$ cat config.mk
export PLATFORM = ihp-sg13g2
export DESIGN_NAME = dmem_port_arb
export DESIGN_NICKNAME = d
export VERILOG_FILES = /design/src/rtl/dmem_port_arb_pkg.sv /design/src/rtl/dmem_port_arb.sv
export SDC_FILE = /design/constraint.sdc
export NUM_CORES = 1
export LEC_CHECK = 0
export BUFFER_PORTS_ARGS = -buffer_cell sg13g2_buf_2
export CORE_AREA = 22 22 150 153
export DETAILED_ROUTE_END_ITERATION = 7
export DIE_AREA = 0 0 172 175
export PLACE_DENSITY = 0.59
export REMOVE_ABC_BUFFERS = 1
export SETUP_SLACK_MARGIN = 0.1
export SLEW_MARGIN = 20
export SYNTH_ARGS = -nofsm -noshare
export SYNTH_HDL_FRONTEND = slang
export SYNTH_SLANG_ARGS = --single-unit
export TNS_END_PERCENT = 20
$ cat constraint.sdc
create_clock -name clk -period 2.05 [get_ports clk]
set_clock_uncertainty 0.2 [all_clocks]
set_input_delay 0.41 -clock clk [delete_from_list [all_inputs] [get_ports clk]]
set_output_delay 0.41 -clock clk [all_outputs]
set_load 0.02 [all_outputs]
$ cat src/rtl/dmem_port_arb_pkg.sv
`default_nettype none
// ============================================================================
//  Module   : dmem_port_arb_pkg
//  Brief    : Shared widths, FSM state encoding and the store-win helper for
//             the data-memory port arbiter.
//  Revision : 1.0
// ============================================================================
package dmem_port_arb_pkg;

    localparam int RV32_ADDR_WIDTH = 32;
    localparam int RV32_DATA_WIDTH = 32;
    localparam int DMARB_ST_W      = 2;

    typedef enum logic [DMARB_ST_W-1:0] {
        S_IDLE  = 2'd0,
        S_WAIT  = 2'd1,
        S_FORCE = 2'd2
    } dmarb_state_t;

    // A flushed load is treated as absent, so it never blocks a pending store.
    function automatic logic dmarb_st_win(
        input dmarb_state_t state,
        input logic         st_req,
        input logic         ld_req_eff,
        input logic         stbuf_full
    );
        return st_req & ((state == S_FORCE) | stbuf_full | ~ld_req_eff);
    endfunction

endpackage
`default_nettype wire

$ cat src/rtl/dmem_port_arb.sv
`default_nettype none
// ============================================================================
//  Module   : dmem_port_arb
//  Brief    : Single-port dmem arbiter between the load path and the
//             committed-store drain, with starvation-forced store drains.
//  Revision : 1.0
// ============================================================================
module dmem_port_arb
    import dmem_port_arb_pkg::*;
#(
    parameter int STARVE_MAX = 8,
    parameter int CNT_W      = 4
) (
    input  logic                       clk,
    input  logic                       rst_n,
    input  logic                       i_flush,
    input  logic                       i_ld_req,
    input  logic [RV32_ADDR_WIDTH-1:0] i_ld_addr,
    output logic                       o_ld_gnt,
    output logic                       o_ld_stall,
    output logic [RV32_DATA_WIDTH-1:0] o_ld_rd_data,
    input  logic                       i_st_req,
    input  logic [RV32_ADDR_WIDTH-1:0] i_st_addr,
    input  logic [RV32_DATA_WIDTH-1:0] i_st_data,
    input  logic                       i_stbuf_full,
    output logic                       o_st_ack,
    output logic [RV32_ADDR_WIDTH-1:0] o_dmem_addr,
    output logic                       o_dmem_we,
    output logic [RV32_DATA_WIDTH-1:0] o_dmem_wdata,
    input  logic [RV32_DATA_WIDTH-1:0] i_dmem_rd_data
);

    localparam logic [CNT_W-1:0] c_starve_max = CNT_W'(STARVE_MAX);
    localparam logic [CNT_W-1:0] c_cnt_one    = CNT_W'(1);

    dmarb_state_t     r_state;
    dmarb_state_t     w_state_nxt;
    logic [CNT_W-1:0] r_cnt;
    logic [CNT_W-1:0] w_cnt_nxt;
    logic [CNT_W-1:0] w_cnt_inc;
    logic             w_ld_eff;
    logic             w_st_win;
    logic             w_ld_win;

    assign w_ld_eff  = i_ld_req & ~i_flush;
    assign w_st_win  = dmarb_st_win(r_state, i_st_req, w_ld_eff, i_stbuf_full);
    assign w_ld_win  = w_ld_eff & ~w_st_win;
    assign w_cnt_inc = (&r_cnt) ? r_cnt : r_cnt + c_cnt_one;

    always_ff @(posedge clk) begin
        if (!rst_n) begin
            r_state <= S_IDLE;
            r_cnt   <= '0;
        end else begin
            r_state <= w_state_nxt;
            r_cnt   <= w_cnt_nxt;
        end
    end

    always_comb begin
        w_state_nxt = r_state;
        w_cnt_nxt   = r_cnt;
        case (r_state)
            S_IDLE: begin
                if (i_st_req && !w_st_win) begin
                    w_cnt_nxt   = c_cnt_one;
                    w_state_nxt = (c_cnt_one >= c_starve_max) ? S_FORCE : S_WAIT;
                end else begin
                    w_cnt_nxt   = '0;
                end
            end
            S_WAIT: begin
                if (w_st_win || !i_st_req) begin
                    w_state_nxt = S_IDLE;
                    w_cnt_nxt   = '0;
                end else begin
                    w_cnt_nxt = w_cnt_inc;
                    if (w_cnt_inc >= c_starve_max) begin
                        w_state_nxt = S_FORCE;
                    end
                end
            end
            S_FORCE: begin
                // One forced drain only, unless the buffer is still full.
                w_cnt_nxt   = '0;
                w_state_nxt = (w_st_win && i_stbuf_full) ? S_FORCE : S_IDLE;
            end
            default: begin
                w_state_nxt = S_IDLE;
                w_cnt_nxt   = '0;
            end
        endcase
    end

    // Port outputs are held quiet while reset is asserted.
    assign o_st_ack     = rst_n & w_st_win;
    assign o_dmem_we    = rst_n & w_st_win;
    assign o_ld_gnt     = rst_n & w_ld_win;
    assign o_ld_stall   = rst_n & w_ld_eff & w_st_win;
    assign o_dmem_addr  = !rst_n ? '0 : (w_st_win ? i_st_addr : i_ld_addr);
    assign o_dmem_wdata = rst_n ? i_st_data : '0;
    assign o_ld_rd_data = i_dmem_rd_data;

endmodule
`default_nettype wire

# [Word level (Yosys, flattened, before mapping)]
# Index checks and enable logic that the tools add are counted.
[word_totals] out_inout_bits=100 register_bits=6 word_cells=40 in_bits=134
[classes] n_eq_ne=4 reduce_logical=8 n_lt_le_gt_ge=1 muxes=12 n_bitwise=12 add_sub_neg=1
[op_table] operator="$mux W32" count=3
[op_table] operator="$mux W2" count=4
[op_table] operator="$mux W4" count=2
[op_table] operator="$pmux W4 S2" count=1
[op_table] operator="$and A1 B1 Y1" count=7
[op_table] operator="$pmux W2 S3" count=1
[op_table] operator="$add A4 B1 Y4 const B" count=1
[op_table] operator="$ge A4 B4 Y1 const B" count=1
[op_table] operator="$reduce_and A4 Y1" count=1
[op_table] operator="$ne A3 B3 Y1 const B" count=1
[op_table] operator="$not A1 Y1" count=3
[op_table] operator="$eq A2 B1 Y1 const B" count=1
[op_table] operator="$eq A2 B2 Y1 const B" count=1
[op_table] operator="$logic_and A1 B1 Y1" count=2
[op_table] operator="$logic_not A1 Y1" count=2
[op_table] operator="$logic_not A2 Y1" count=1
[op_table] operator="$ne A2 B2 Y1 const B" count=1
[op_table] operator="$or A1 B1 Y1" count=2
[op_table] operator="$reduce_and A2 Y1" count=1
[op_table] operator="$logic_or A1 B1 Y1" count=1
[op_table] operator="$mux W1" count=1

# [Logic depth before layout (Yosys ltp)]
# Gate-level depths: netlist of run 1.
[logic_depth] depth_word=9 ltp_mapped=7

# [Worst setup path after synthesis of run 1]
# Ideal clock, no wire load.
[synth_timing] path_type="input-to-output" start="in i_stbuf_full" end="out o_st_ack" required_ns=1.440 arrival_ns=1.114 stages=6 path_slack_ns=0.326 cell_sequence="buf_4 > buf_4 > buf_2 > nor2_1 > a21oi_1 > buf_1"
[synth_between] elab_chain_len=4
[synth_lines] item="start: declaration" line_no="dmem_port_arb.sv:25" rtl="input logic i_stbuf_full,"
[synth_lines] item="$or A1 B1 Y1 (2 in series)" line_no="dmem_port_arb_pkg.sv:27" rtl="return st_req & ((state == S_FORCE) | stbuf_full | ~ld_req_eff);"
[synth_lines] item="$and A1 B1 Y1" line_no="dmem_port_arb_pkg.sv:27"
[synth_lines] item="$and A1 B1 Y1"
[synth_lines] item="end: declaration" line_no="dmem_port_arb.sv:26" rtl="output logic o_st_ack,"
# Every way passes these cells.

# [Final worst setup path of run 1]
[layout_timing] start="reg r_state[1]" end="out o_dmem_addr[28]"
[layout_between] elab_chain_len=6
[layout_lines] item="start: declaration" line_no="dmem_port_arb.sv:36" rtl="dmarb_state_t r_state;"
[layout_lines] item="start signal: assignment" line_no="dmem_port_arb.sv:55" rtl="r_state <= w_state_nxt;"
[layout_lines] item="$eq A2 B2 Y1" line_no="dmem_port_arb_pkg.sv:27"
[layout_lines] item="$or A1 B1 Y1 (2 in series)" line_no="dmem_port_arb_pkg.sv:27"
[layout_lines] item="$and A1 B1 Y1" line_no="dmem_port_arb_pkg.sv:27"
[layout_lines] item="$mux W32 (2 in series)" line_no="dmem_port_arb.sv:100" rtl="assign o_dmem_addr = !rst_n ? '0 : (w_st_win ? i_st_addr : i_ld_addr);"
[layout_lines] item="end: declaration" line_no="dmem_port_arb.sv:27" rtl="output logic [RV32_ADDR_WIDTH-1:0] o_dmem_addr,"
# Every way passes these cells.

==> results by group, run 1 <==
Worst setup path
  • Worst Path Arrival: 1250 ps
  • CP Launch Type: register
  • Worst-path fanout max: 8
  • Critical Path Sink Type: output pin
  • Largest delay share family, worst path: buffers and inverters
  • CP Buf/Inv Count: 3
  • Critical Path Start: r_state[1]
  • Origin of the critical flop-to-flop path: r_state[1]
  • CP max-delay cell: buf_1
  • Cells along the critical path: nor2b_2 -> buf_1 -> buf_1 -> or4_1 -> nand4_1 -> buf_2
  • Required time worst endpoint: 1440 ps
  • Setup CP Type: register to output pin
  • Delay of the slowest critical-path stage: 190 ps
  • Most used cell, CP: buf_1

Timing
  • Fin crit share: 0.907
  • Unrepaired setup endpoints after global routing: true
  • Tmin final: between 1500 and 2000 ps
  • Maximum clock frequency: approximately 540 MHz
  • Max_slew headroom: 0.924
  • Fin. max-slew vios: 0
  • Worst Tran Pin Value: 190 ps
  • Final setup viols: 0
  • Endpoints failing hold: 0
  • Max-fanout violation count: 0
  • Setup_tns: 0 ps

CTS
  • Worst-path clk slew: 30 ps
  • CTS Root Cell: buf_4
  • Worst skew pair latency: 160 ps
  • Buffer depth of the longest clock path: 2
  • CTS buffer count: 3
  • Htree depth: 1
  • CTS tree: built
  • Postcts setup bufs: 0
  • Clock sinks: 6
  • Hold_buf cts: 0

Detailed routing
  • Drt wl/cell: 29.1 um
  • DR pass1 iterations: 4
  • Final wirelength: 15800 um
  • DR vias/cell: 5.91
  • Post-route DRC violation count: 0
  • Vias post-DR: between 3000 and 4000
  • Final ANT Viol Nets: 0
  • DR iter-0 viols: 195

Cells and area
  • Share of cells above drive strength 1: 0.360
  • Finished Layout Cells: 542
  • Area delta synth->final: 34.9%
  • Fin nets: approximately 680
  • Fillers: 1183
  • Diode count: 0

Global route
  • Global-route wire length before repair: between 20000 and 25000 um
  • GR Overflow Total: 0
  • Vias in the first global route: 3150
  • Largest net degree at the start of global routing: 9
  • Initial antenna violation count: 0
  • GR Util All Layers: 0.0663

Placement
  • Placed Cells: 539
  • Port Buffer Count: 169
  • Hpwl dp: 13600 um
  • RePlAce Congestion: 0.533

Synthesis
  • Ys Warns: 1
  • Mux cell area share after synthesis: 0
  • Post-synth top area share: 0.119
  • Syn Inst Count: 372
  • Commonest cells in the netlist: nand2_1 (66), buf_1 (50), nand3_1 (36)
  • Compound-Gate Fraction of Synth Area: 0.0857
  • Most common cell in the netlist: nand2_1
  • Yosys reg bits: 6
  • Yosys top cell by area: nand2_1
  • Synth area leaders: nand2_1 (12%), or4_1 (12%), and3_1 (11%)
  • Xor and xnor area share after synthesis: 0
  • Synth unique cells: 21
  • Post-Syn Area per Cell: roughly 11 um^2
  • Simple-Gate Fraction of Synth Area: 0.620
  • Largest family of logic cells by synthesized area: simple AND/OR/NAND/NOR gates
  • Dominant synthesized flop cell: dfrbpq_1
  • Netlist Area Pre-Place: 0.00402 mm^2
  • Register area share after synthesis: 0.0731

Floorplanning
  • Core area: 0.0164 mm^2
  • Cell row count: 34
  • Initial Util: 0.245
  • Die width: 172 um
  • # IOs: 234
  • Die footprint: 0.0301 mm^2
  • Die Ht: 175 um
  • # Taps: 0

Job
  • # Max-Cap Violations: 0

Hold path
  • Startpoint of the worst hold path: r_cnt[2]
  • HP Class: register to register

Run status
  • Run status: completed

Power and ir drop
  • Cell leakage power: 706 nW
  • Pwr dens: 114 mW/mm^2
  • Peak supply drop: between 0.0015 and 0.002 V
==> what timing repair did <==
item,4_1_cts,5_1_grt
endpoints found under the hold margin,0,0
endpoints found under the setup margin,0,4
resized for setup,0,1
==> worst reg2reg max path, stage delays in order, from the launching register on <==
cell and delay (ps):
dfrbpq_1 180, nor2b_2 180, buf_1 190, nand3_1 110, o21ai_1 50
==> stage by stage <==
step                      instance area [um^2]   util  setup slack [ps]  hold WS (ps)  power (mW)
final                                     5420  0.330               190           147       0.620
after detailed placement                  5380  0.328               179           129       0.542
after CTS                                 5420  0.330               126           139       0.623
after global placement                    5380  0.328               203           116       0.536
after floorplan                           3180      -               126          94.2       0.308
after global routing                      5420  0.330              90.0           169       0.658
==> power by group <==
| group | internal, mW | total, mW | switching, mW |
|---|---|---|---|
| registers | 0.159 | 0.160 | 0.000445 |
| clock network | 0.0532 | 0.0805 | 0.0267 |
| logic | 0.175 | 0.380 | 0.205 |
| total | 0.387 | 0.620 | 0.232 |
==> logic make-up (layout without fill, tap and decap cells) <==
kind of cell / after synthesis / in the layout
compound gates: 38 / 38
buf+inv: 79 / 244
flops: 6 / 6
other cells: 1 / 6
simple gates: 248 / 248
==> layer usage <==
layer	up-vias	global-route usage	part of all wire	routed length (um)
Metal1	1626	-	-	-
Metal2	1463	0.179	0.59	9230
Metal3	89	0.0907	0.38	5950
Metal4	24	0.000450	0.018	290
Metal5	-	0.00443	0.019	304
==> sequential cells by signal (all words and copies together), names as in the netlist <==
name	flops
r_state	2
r_cnt	4
==> final cells by class <==
| class | count | area [um^2] | share of cell area |
|---|---|---|---|
| Multi-Input combinational cell | 286 | 2840 | 0.523 |
| Clock buffer | 3 | 43.5 | 0.00803 |
| Inverter | 1 | 5.44 | 0.00100 |
| Tie cell | 6 | 43.5 | 0.00803 |
| Sequential cell | 6 | 294 | 0.0542 |
| Timing Repair Buffer | 240 | 2200 | 0.405 |
==> cell usage in the layout (no fill, tap or decap) <==
cell type and instances:
inv_1 1, buf_1 51, tiehi 6, o21ai_1 35, buf_4 8, buf_2 178
nand4_1 33, nor3_1 4, or4_1 32, nand3_1 36, dfrbpq_1 6, nor2b_1 3
and2_1 33, nand2b_2 1, buf_8 6, nand2_1 66, nor2b_2 2, a21oi_1 3
and3_1 34, nor2_1 4
==> path summary, 6_finish.rpt <==
path / to / slack (ps) / cells after the start
setup / recovery: o_dmem_addr[28] / 190 / 6
hold reg to reg: r_cnt[2] / 150 / 2
setup reg to reg: r_state[1] / 1020 / 4
hold / removal: r_cnt[2] / 150 / 2
No activity file was read; power rests on OpenSTA's default activity.
==> run 2: changes to the inputs <==
==> constraint.sdc (replaced) <==
create_clock -name clk -period 2.1 [get_ports clk]
set_clock_uncertainty 0.2 [all_clocks]
set_input_delay 0.42 -clock clk [delete_from_list [all_inputs] [get_ports clk]]
set_output_delay 0.42 -clock clk [all_outputs]
set_load 0.02 [all_outputs]
==> results by group, run 2 (synthesis results as in run 1) <==
Global route
  • GR Overflow Total: 0 (unchanged)
  • Initial antenna violation count: 0 (unchanged)
  • Vias in the first global route: 3159 (+0.29%)
  • Largest net degree at the start of global routing: 9 (unchanged)
  • GR Util All Layers: 0.0665 (+0.000232)
  • Global-route wire length before repair: 22700 um (+0.99%)

CTS
  • CTS buffer count: 3 (unchanged)
  • Worst skew pair latency: 160 ps (about the same)
  • Clock sinks: 6 (unchanged)
  • CTS Root Cell: buf_4
  • CTS tree: built
  • Htree depth: 1 (unchanged)
  • Buffer depth of the longest clock path: 2 (unchanged)
  • Worst-path clk slew: 30 ps (about the same)
  • Post-cts resize count: 0 (unchanged)

Worst setup path
  • CP max-delay cell: buf_1
  • Worst-path fanout max: 8 (unchanged)
  • Required time worst endpoint: 1480 ps (+40 ps)
  • Setup CP Type: input pin to output pin
  • Worst Path Arrival: 1280 ps (+30 ps)
  • R2R Setup Slk: 1180 ps (+160 ps)
  • Cells along the critical path: buf_2 -> buf_1 -> buf_2 -> buf_1 -> buf_1 -> and2_1 -> buf_2
  • CP Buf/Inv Count: 6 (+3)
  • Origin of the critical flop-to-flop path: r_state[1]
  • Critical Path Sink Type: output pin
  • Worst reg2reg path depth: 3 (-1)
  • Largest delay share family, worst path: buffers and inverters
  • R2r endpoint: r_cnt[2]
  • CP Launch Type: input pin
  • Delay of the slowest critical-path stage: 170 ps (-20 ps)

Detailed routing
  • Post-route DRC violation count: 0 (unchanged)
  • Drt wl/cell: 29.2 um (+0.37%)
  • DR pass1 iterations: 4 (unchanged)
  • DR vias/cell: 5.97 (+1.0%)
  • DR iter-0 viols: 282 (+45%)
  • Final wirelength: 16000 um (+1.3%)
  • Vias post-DR: 3265 (+2.0%)
  • Final ANT Viol Nets: 0 (unchanged)
  • DR WL Metal3: 6030 um (+1.3%)
  • Metal2 wire length: 9300 um (+0.80%)
  • Metal4 Wirelength: 368 um (+27%)

Timing
  • Worst Tran Pin Value: 182 ps (-7.63 ps)
  • Tmin final: 1900 ps
  • Endpoints failing hold: 0 (unchanged)
  • Maximum clock frequency: 527 MHz
  • Fin crit share: 0.904
  • Fin. max-slew vios: 0 (unchanged)
  • Min Hold Slack: 139 ps (-7.82 ps)
  • Max-fanout violation count: 0 (unchanged)
  • Max_slew headroom: 0.927 (+0.00304)
  • Final setup viols: 0 (unchanged)
  • Setup_tns: 0 ps (unchanged)
  • Unrepaired setup endpoints after global routing: true

Placement
  • RePlAce Congestion: 0.539 (+1.1%)
  • Port Buffer Count: 169 (unchanged)
  • Hpwl dp: 13600 um (about the same)

Cells and area
  • Reg with most FFs: r_cnt
  • Fin nets: 683 (+0.74%)
  • Biggest regs: r_cnt x4, r_state x2
  • Share of cells above drive strength 1: 0.358 (-0.00146)
  • Leading cell types in the layout, fill and taps excluded: buf_2 (181), nand2_1 (66), buf_1 (55)
  • Leading cell type in the layout, fill and taps excluded: buf_2
  • Area delta synth->final: 35.1%
  • Final core utilization: 0.331 (+0.000553)
  • Diode count: 0 (unchanged)
  • Fillers: 1166 (-1.4%)
  • Max FFs per register: 4 (unchanged)

Floorplanning
  • Cell row count: 34 (unchanged)
  • # Taps: 0 (unchanged)
  • Die width: 172 um (unchanged)
  • Initial Util: 0.245 (unchanged)
  • # IOs: 234 (unchanged)
  • Die footprint: 0.0301 mm^2 (unchanged)
  • Die Ht: 175 um (unchanged)
  • Core area: 0.0164 mm^2 (unchanged)

Power and ir drop
  • Pwr dens: 111 mW/mm^2 (-2.7%)
  • Cell leakage power: 706 nW (about the same)
  • Peak supply drop: 0.00140 V (-13%)
  • Total power: 604 uW (-2.5%)

Hold path
  • Startpoint of the worst hold path: r_cnt[0]
  • HP Class: register to register
  • WHS Endpoint: r_cnt[1]
  • Hold path depth: 2 (unchanged)

Run status
  • Run status: completed

Job
  • # Max-Cap Violations: 0 (unchanged)
## run 2: cell types whose count changed in the layout (fill, tap and decap cells not counted), sizes merged
cell | before | now
buf | 243 | 248
## run 2: final cells by class
type | count | area, um^2 | share of cell area
clock buffers | 3 | 43.5 | 0.00802
inverters | 1 | 5.44 | 0.00100
multi-input cells | 286 | 2840 | 0.522
flip-flops and latches | 6 | 294 | 0.0541
tie cells | 6 | 43.5 | 0.00802
repair buffers | 245 | 2210 | 0.406
## run 2: through the flow
stage	worst slack [ps]	cell area (um^2)	instances
6_report	201	5430	547
4_1_cts	158	5430	546
5_1_grt	94.3	5430	547
2_1_floorplan	166	3180	299
3_3_place_gp	187	5360	540
3_5_place_dp	153	5370	541
## run 2: routing by layer
metal / vias up / part of all wire / track usage
Metal1: 1633 / - / -
Metal2: 1506 / 0.58 / 0.180
Metal3: 102 / 0.38 / 0.0912
Metal4: 24 / 0.023 / 0
Metal5: - / 0.017 / 0.00383
## run 2: timing repair
| action | in CTS | in global routing |
|---|---|---|
| endpoints found under the hold margin | 0 | 0 |
| setup endpoints to repair | 3 | 6 |
| setup buffers | 2 | 1 |
| hold buffers | 0 | 0 |
## run 2: tightest hold or removal path, cell delays in order (launching register included)
cell and delay [ps]:
dfrbpq_1 200, nor2_1 70, nor3_1 40
## run 2: power by group
group / internal, mW / total (mW) / switching [mW]
sequential: 0.155 / 0.156 / 0.000422
combinational: 0.168 / 0.369 / 0.201
clock: 0.0520 / 0.0797 / 0.0271
## run 2: how the worst max path moves through the flow
stage / depth (start not counted) / endpoint / slack (ps) / from
2_1_floorplan: 3 / o_dmem_addr[0] / 170 / r_state[1]
3_3_place_gp: 7 / o_dmem_addr[8] / 190 / rst_n
3_5_place_dp: 7 / o_dmem_addr[21] / 150 / rst_n
4_1_cts: 7 / o_dmem_addr[21] / 160 / rst_n
5_1_grt: 7 / o_dmem_wdata[2] / 90 / rst_n
6_report: 7 / o_dmem_wdata[25] / 200 / rst_n
==> run 3: changes to the inputs <==
==> constraint.sdc (replaced) <==
create_clock -name clk -period 1.96 [get_ports clk]
set_clock_uncertainty 0.2 [all_clocks]
set_input_delay 0.392 -clock clk [delete_from_list [all_inputs] [get_ports clk]]
set_output_delay 0.392 -clock clk [all_outputs]
set_load 0.02 [all_outputs]
==> results by group, run 3 (synthesis results as in run 1) <==
Worst setup path
  • CP Launch Type: input pin
  • Setup CP Type: input pin to output pin
  • Worst-path fanout max: 7 (-1)
  • Worst Path Arrival: 1220 ps (-60 ps)
  • Required time worst endpoint: 1370 ps (-110 ps)
  • Critical Path Sink Type: output pin

Power and ir drop
  • Peak supply drop: 0.00148 V (+5.8%)
  • Cell leakage power: 704 nW (-0.31%)
  • Pwr dens: 119 mW/mm^2 (+7.0%)

Timing
  • Tmin final: 1810 ps
  • Unrepaired setup endpoints after global routing: true
  • Final setup viols: 0 (unchanged)
  • Fin crit share: 0.924
  • Maximum clock frequency: 552 MHz
  • Max-fanout violation count: 0 (unchanged)
  • Max_slew headroom: 0.930 (+0.00278)
  • Fin. max-slew vios: 0 (unchanged)
  • Worst Tran Pin Value: 175 ps (-6.97 ps)
  • Endpoints failing hold: 0 (unchanged)
  • Setup_tns: 0 ps (unchanged)

Run status
  • Run status: completed

Global route
  • GR Overflow Total: 0 (unchanged)
  • Vias in the first global route: 3271 (+3.5%)
  • Largest net degree at the start of global routing: 9 (unchanged)
  • Initial antenna violation count: 0 (unchanged)
  • GR Util All Layers: 0.0686 (+0.00206)
  • Global-route wire length before repair: 23400 um (+3.0%)

Cells and area
  • Area delta synth->final: 37.2%
  • Biggest regs: r_cnt x4, r_state x2
  • Multi-input gate area: 0.00284 mm^2 (unchanged)
  • Fin nets: 680 (-0.44%)
  • Diode count: 0 (unchanged)
  • Leading cell type in the layout, fill and taps excluded: buf_2
  • Reg with most FFs: r_cnt
  • Max FFs per register: 4 (unchanged)
  • Leading cell types in the layout, fill and taps excluded: buf_2 (182), nand2_1 (66), buf_1 (44)
  • Share of cells above drive strength 1: 0.375 (+0.0167)
  • Finished Layout Cells: 544 (-0.55%)
  • Fillers: 1157 (-0.77%)
  • FF+latch area: 294 um^2 (unchanged)

Floorplanning
  • Core area: 0.0164 mm^2 (unchanged)
  • # Taps: 0 (unchanged)
  • Die width: 172 um (unchanged)
  • Cell row count: 34 (unchanged)
  • Initial Util: 0.245 (unchanged)
  • Die footprint: 0.0301 mm^2 (unchanged)
  • # IOs: 234 (unchanged)
  • Die Ht: 175 um (unchanged)

Placement
  • Placed Cells: 537 (-0.74%)
  • Port Buffer Count: 169 (unchanged)
  • Hpwl dp: 13900 um (+1.9%)
  • RePlAce Congestion: 0.540 (+0.11%)

Detailed routing
  • Final wirelength: 16200 um (+1.2%)
  • DR iter-0 viols: 148 (-48%)
  • Drt wl/cell: 29.7 um (+1.8%)
  • Post-route DRC violation count: 0 (unchanged)
  • Final ANT Viol Nets: 0 (unchanged)
  • DR pass1 iterations: 4 (unchanged)
  • Vias post-DR: 3285 (+0.61%)
  • DR vias/cell: 6.04 (+1.2%)

CTS
  • Worst-path clk slew: 30 ps (about the same)
  • Htree depth: 1 (unchanged)
  • Buffer depth of the longest clock path: 2 (unchanged)
  • Clock sinks: 6 (unchanged)
  • CTS tree: built
  • Hold_buf cts: 0 (unchanged)
  • CTS Root Cell: buf_4
  • CTS buffer count: 3 (unchanged)
  • Worst skew pair latency: 160 ps (about the same)

Job
  • # Max-Cap Violations: 0 (unchanged)

Hold path
  • HP Class: register to register
-- run 3: cell types whose count changed in the layout (fill, tap and decap cells not counted), sizes merged --
cell,change
buf,-3
-- run 3: cell type report --
class,count,share of cell area
tie cells,6,0.00789
clock buffers,3,0.00789
flip-flops and latches,6,0.0533
multi-input cells,286,0.514
inverters,1,0.000987
repair buffers,242,0.416
-- run 3: worst paths after layout --
path	from	cells past startpoint	endpoint	slack [ps]
worst max-delay path	i_flush	7	o_dmem_addr[13]	150
worst min-delay path	r_cnt[0]	2	r_cnt[1]	150
worst max register to register	r_cnt[2]	3	r_state[0]	1040
worst min register to register	r_cnt[0]	2	r_cnt[1]	150
-- run 3: worst max-delay path, cell delays in order --
cell      delay [ps]
buf_2             60
nand2b_2         160
buf_8            120
buf_1            110
or4_1            210
nand4_1           50
buf_2            110
-- run 3: stage by stage --
stage / hold WS [ps] / utilization / worst slack, ps / area [um^2] / total power, mW
finish: 151 / 0.336 / 149 / 5520 / 0.657
global placement: 116 / 0.328 / 160 / 5380 / 0.563
detailed placement: 125 / 0.329 / 69.4 / 5390 / 0.569
floorplan: 94.2 / - / 54.3 / 3180 / 0.322
global route: 164 / 0.336 / 67.3 / 5520 / 0.700
CTS: 136 / 0.331 / 131 / 5440 / 0.655
-- run 3: metal layers --
layer	up-vias	GRT usage	wire (um)
Metal1	1625	-	-
Metal2	1524	0.183	9130
Metal3	118	0.0977	6210
Metal4	18	0.000300	598
Metal5	-	0.00263	233
-- run 3: power by group --
group          internal, mW  switching, mW
clock network        0.0557         0.0286
logic                 0.189          0.216
registers             0.167       0.000483
-- run 3: repair_timing --
item / 4_1_cts / 5_1_grt
pin swaps: 0 / 0
setup buffers: 0 / 4
gates resized for setup: 1 / 7
gates cloned: 0 / 0
setup endpoints to repair: 3 / 36
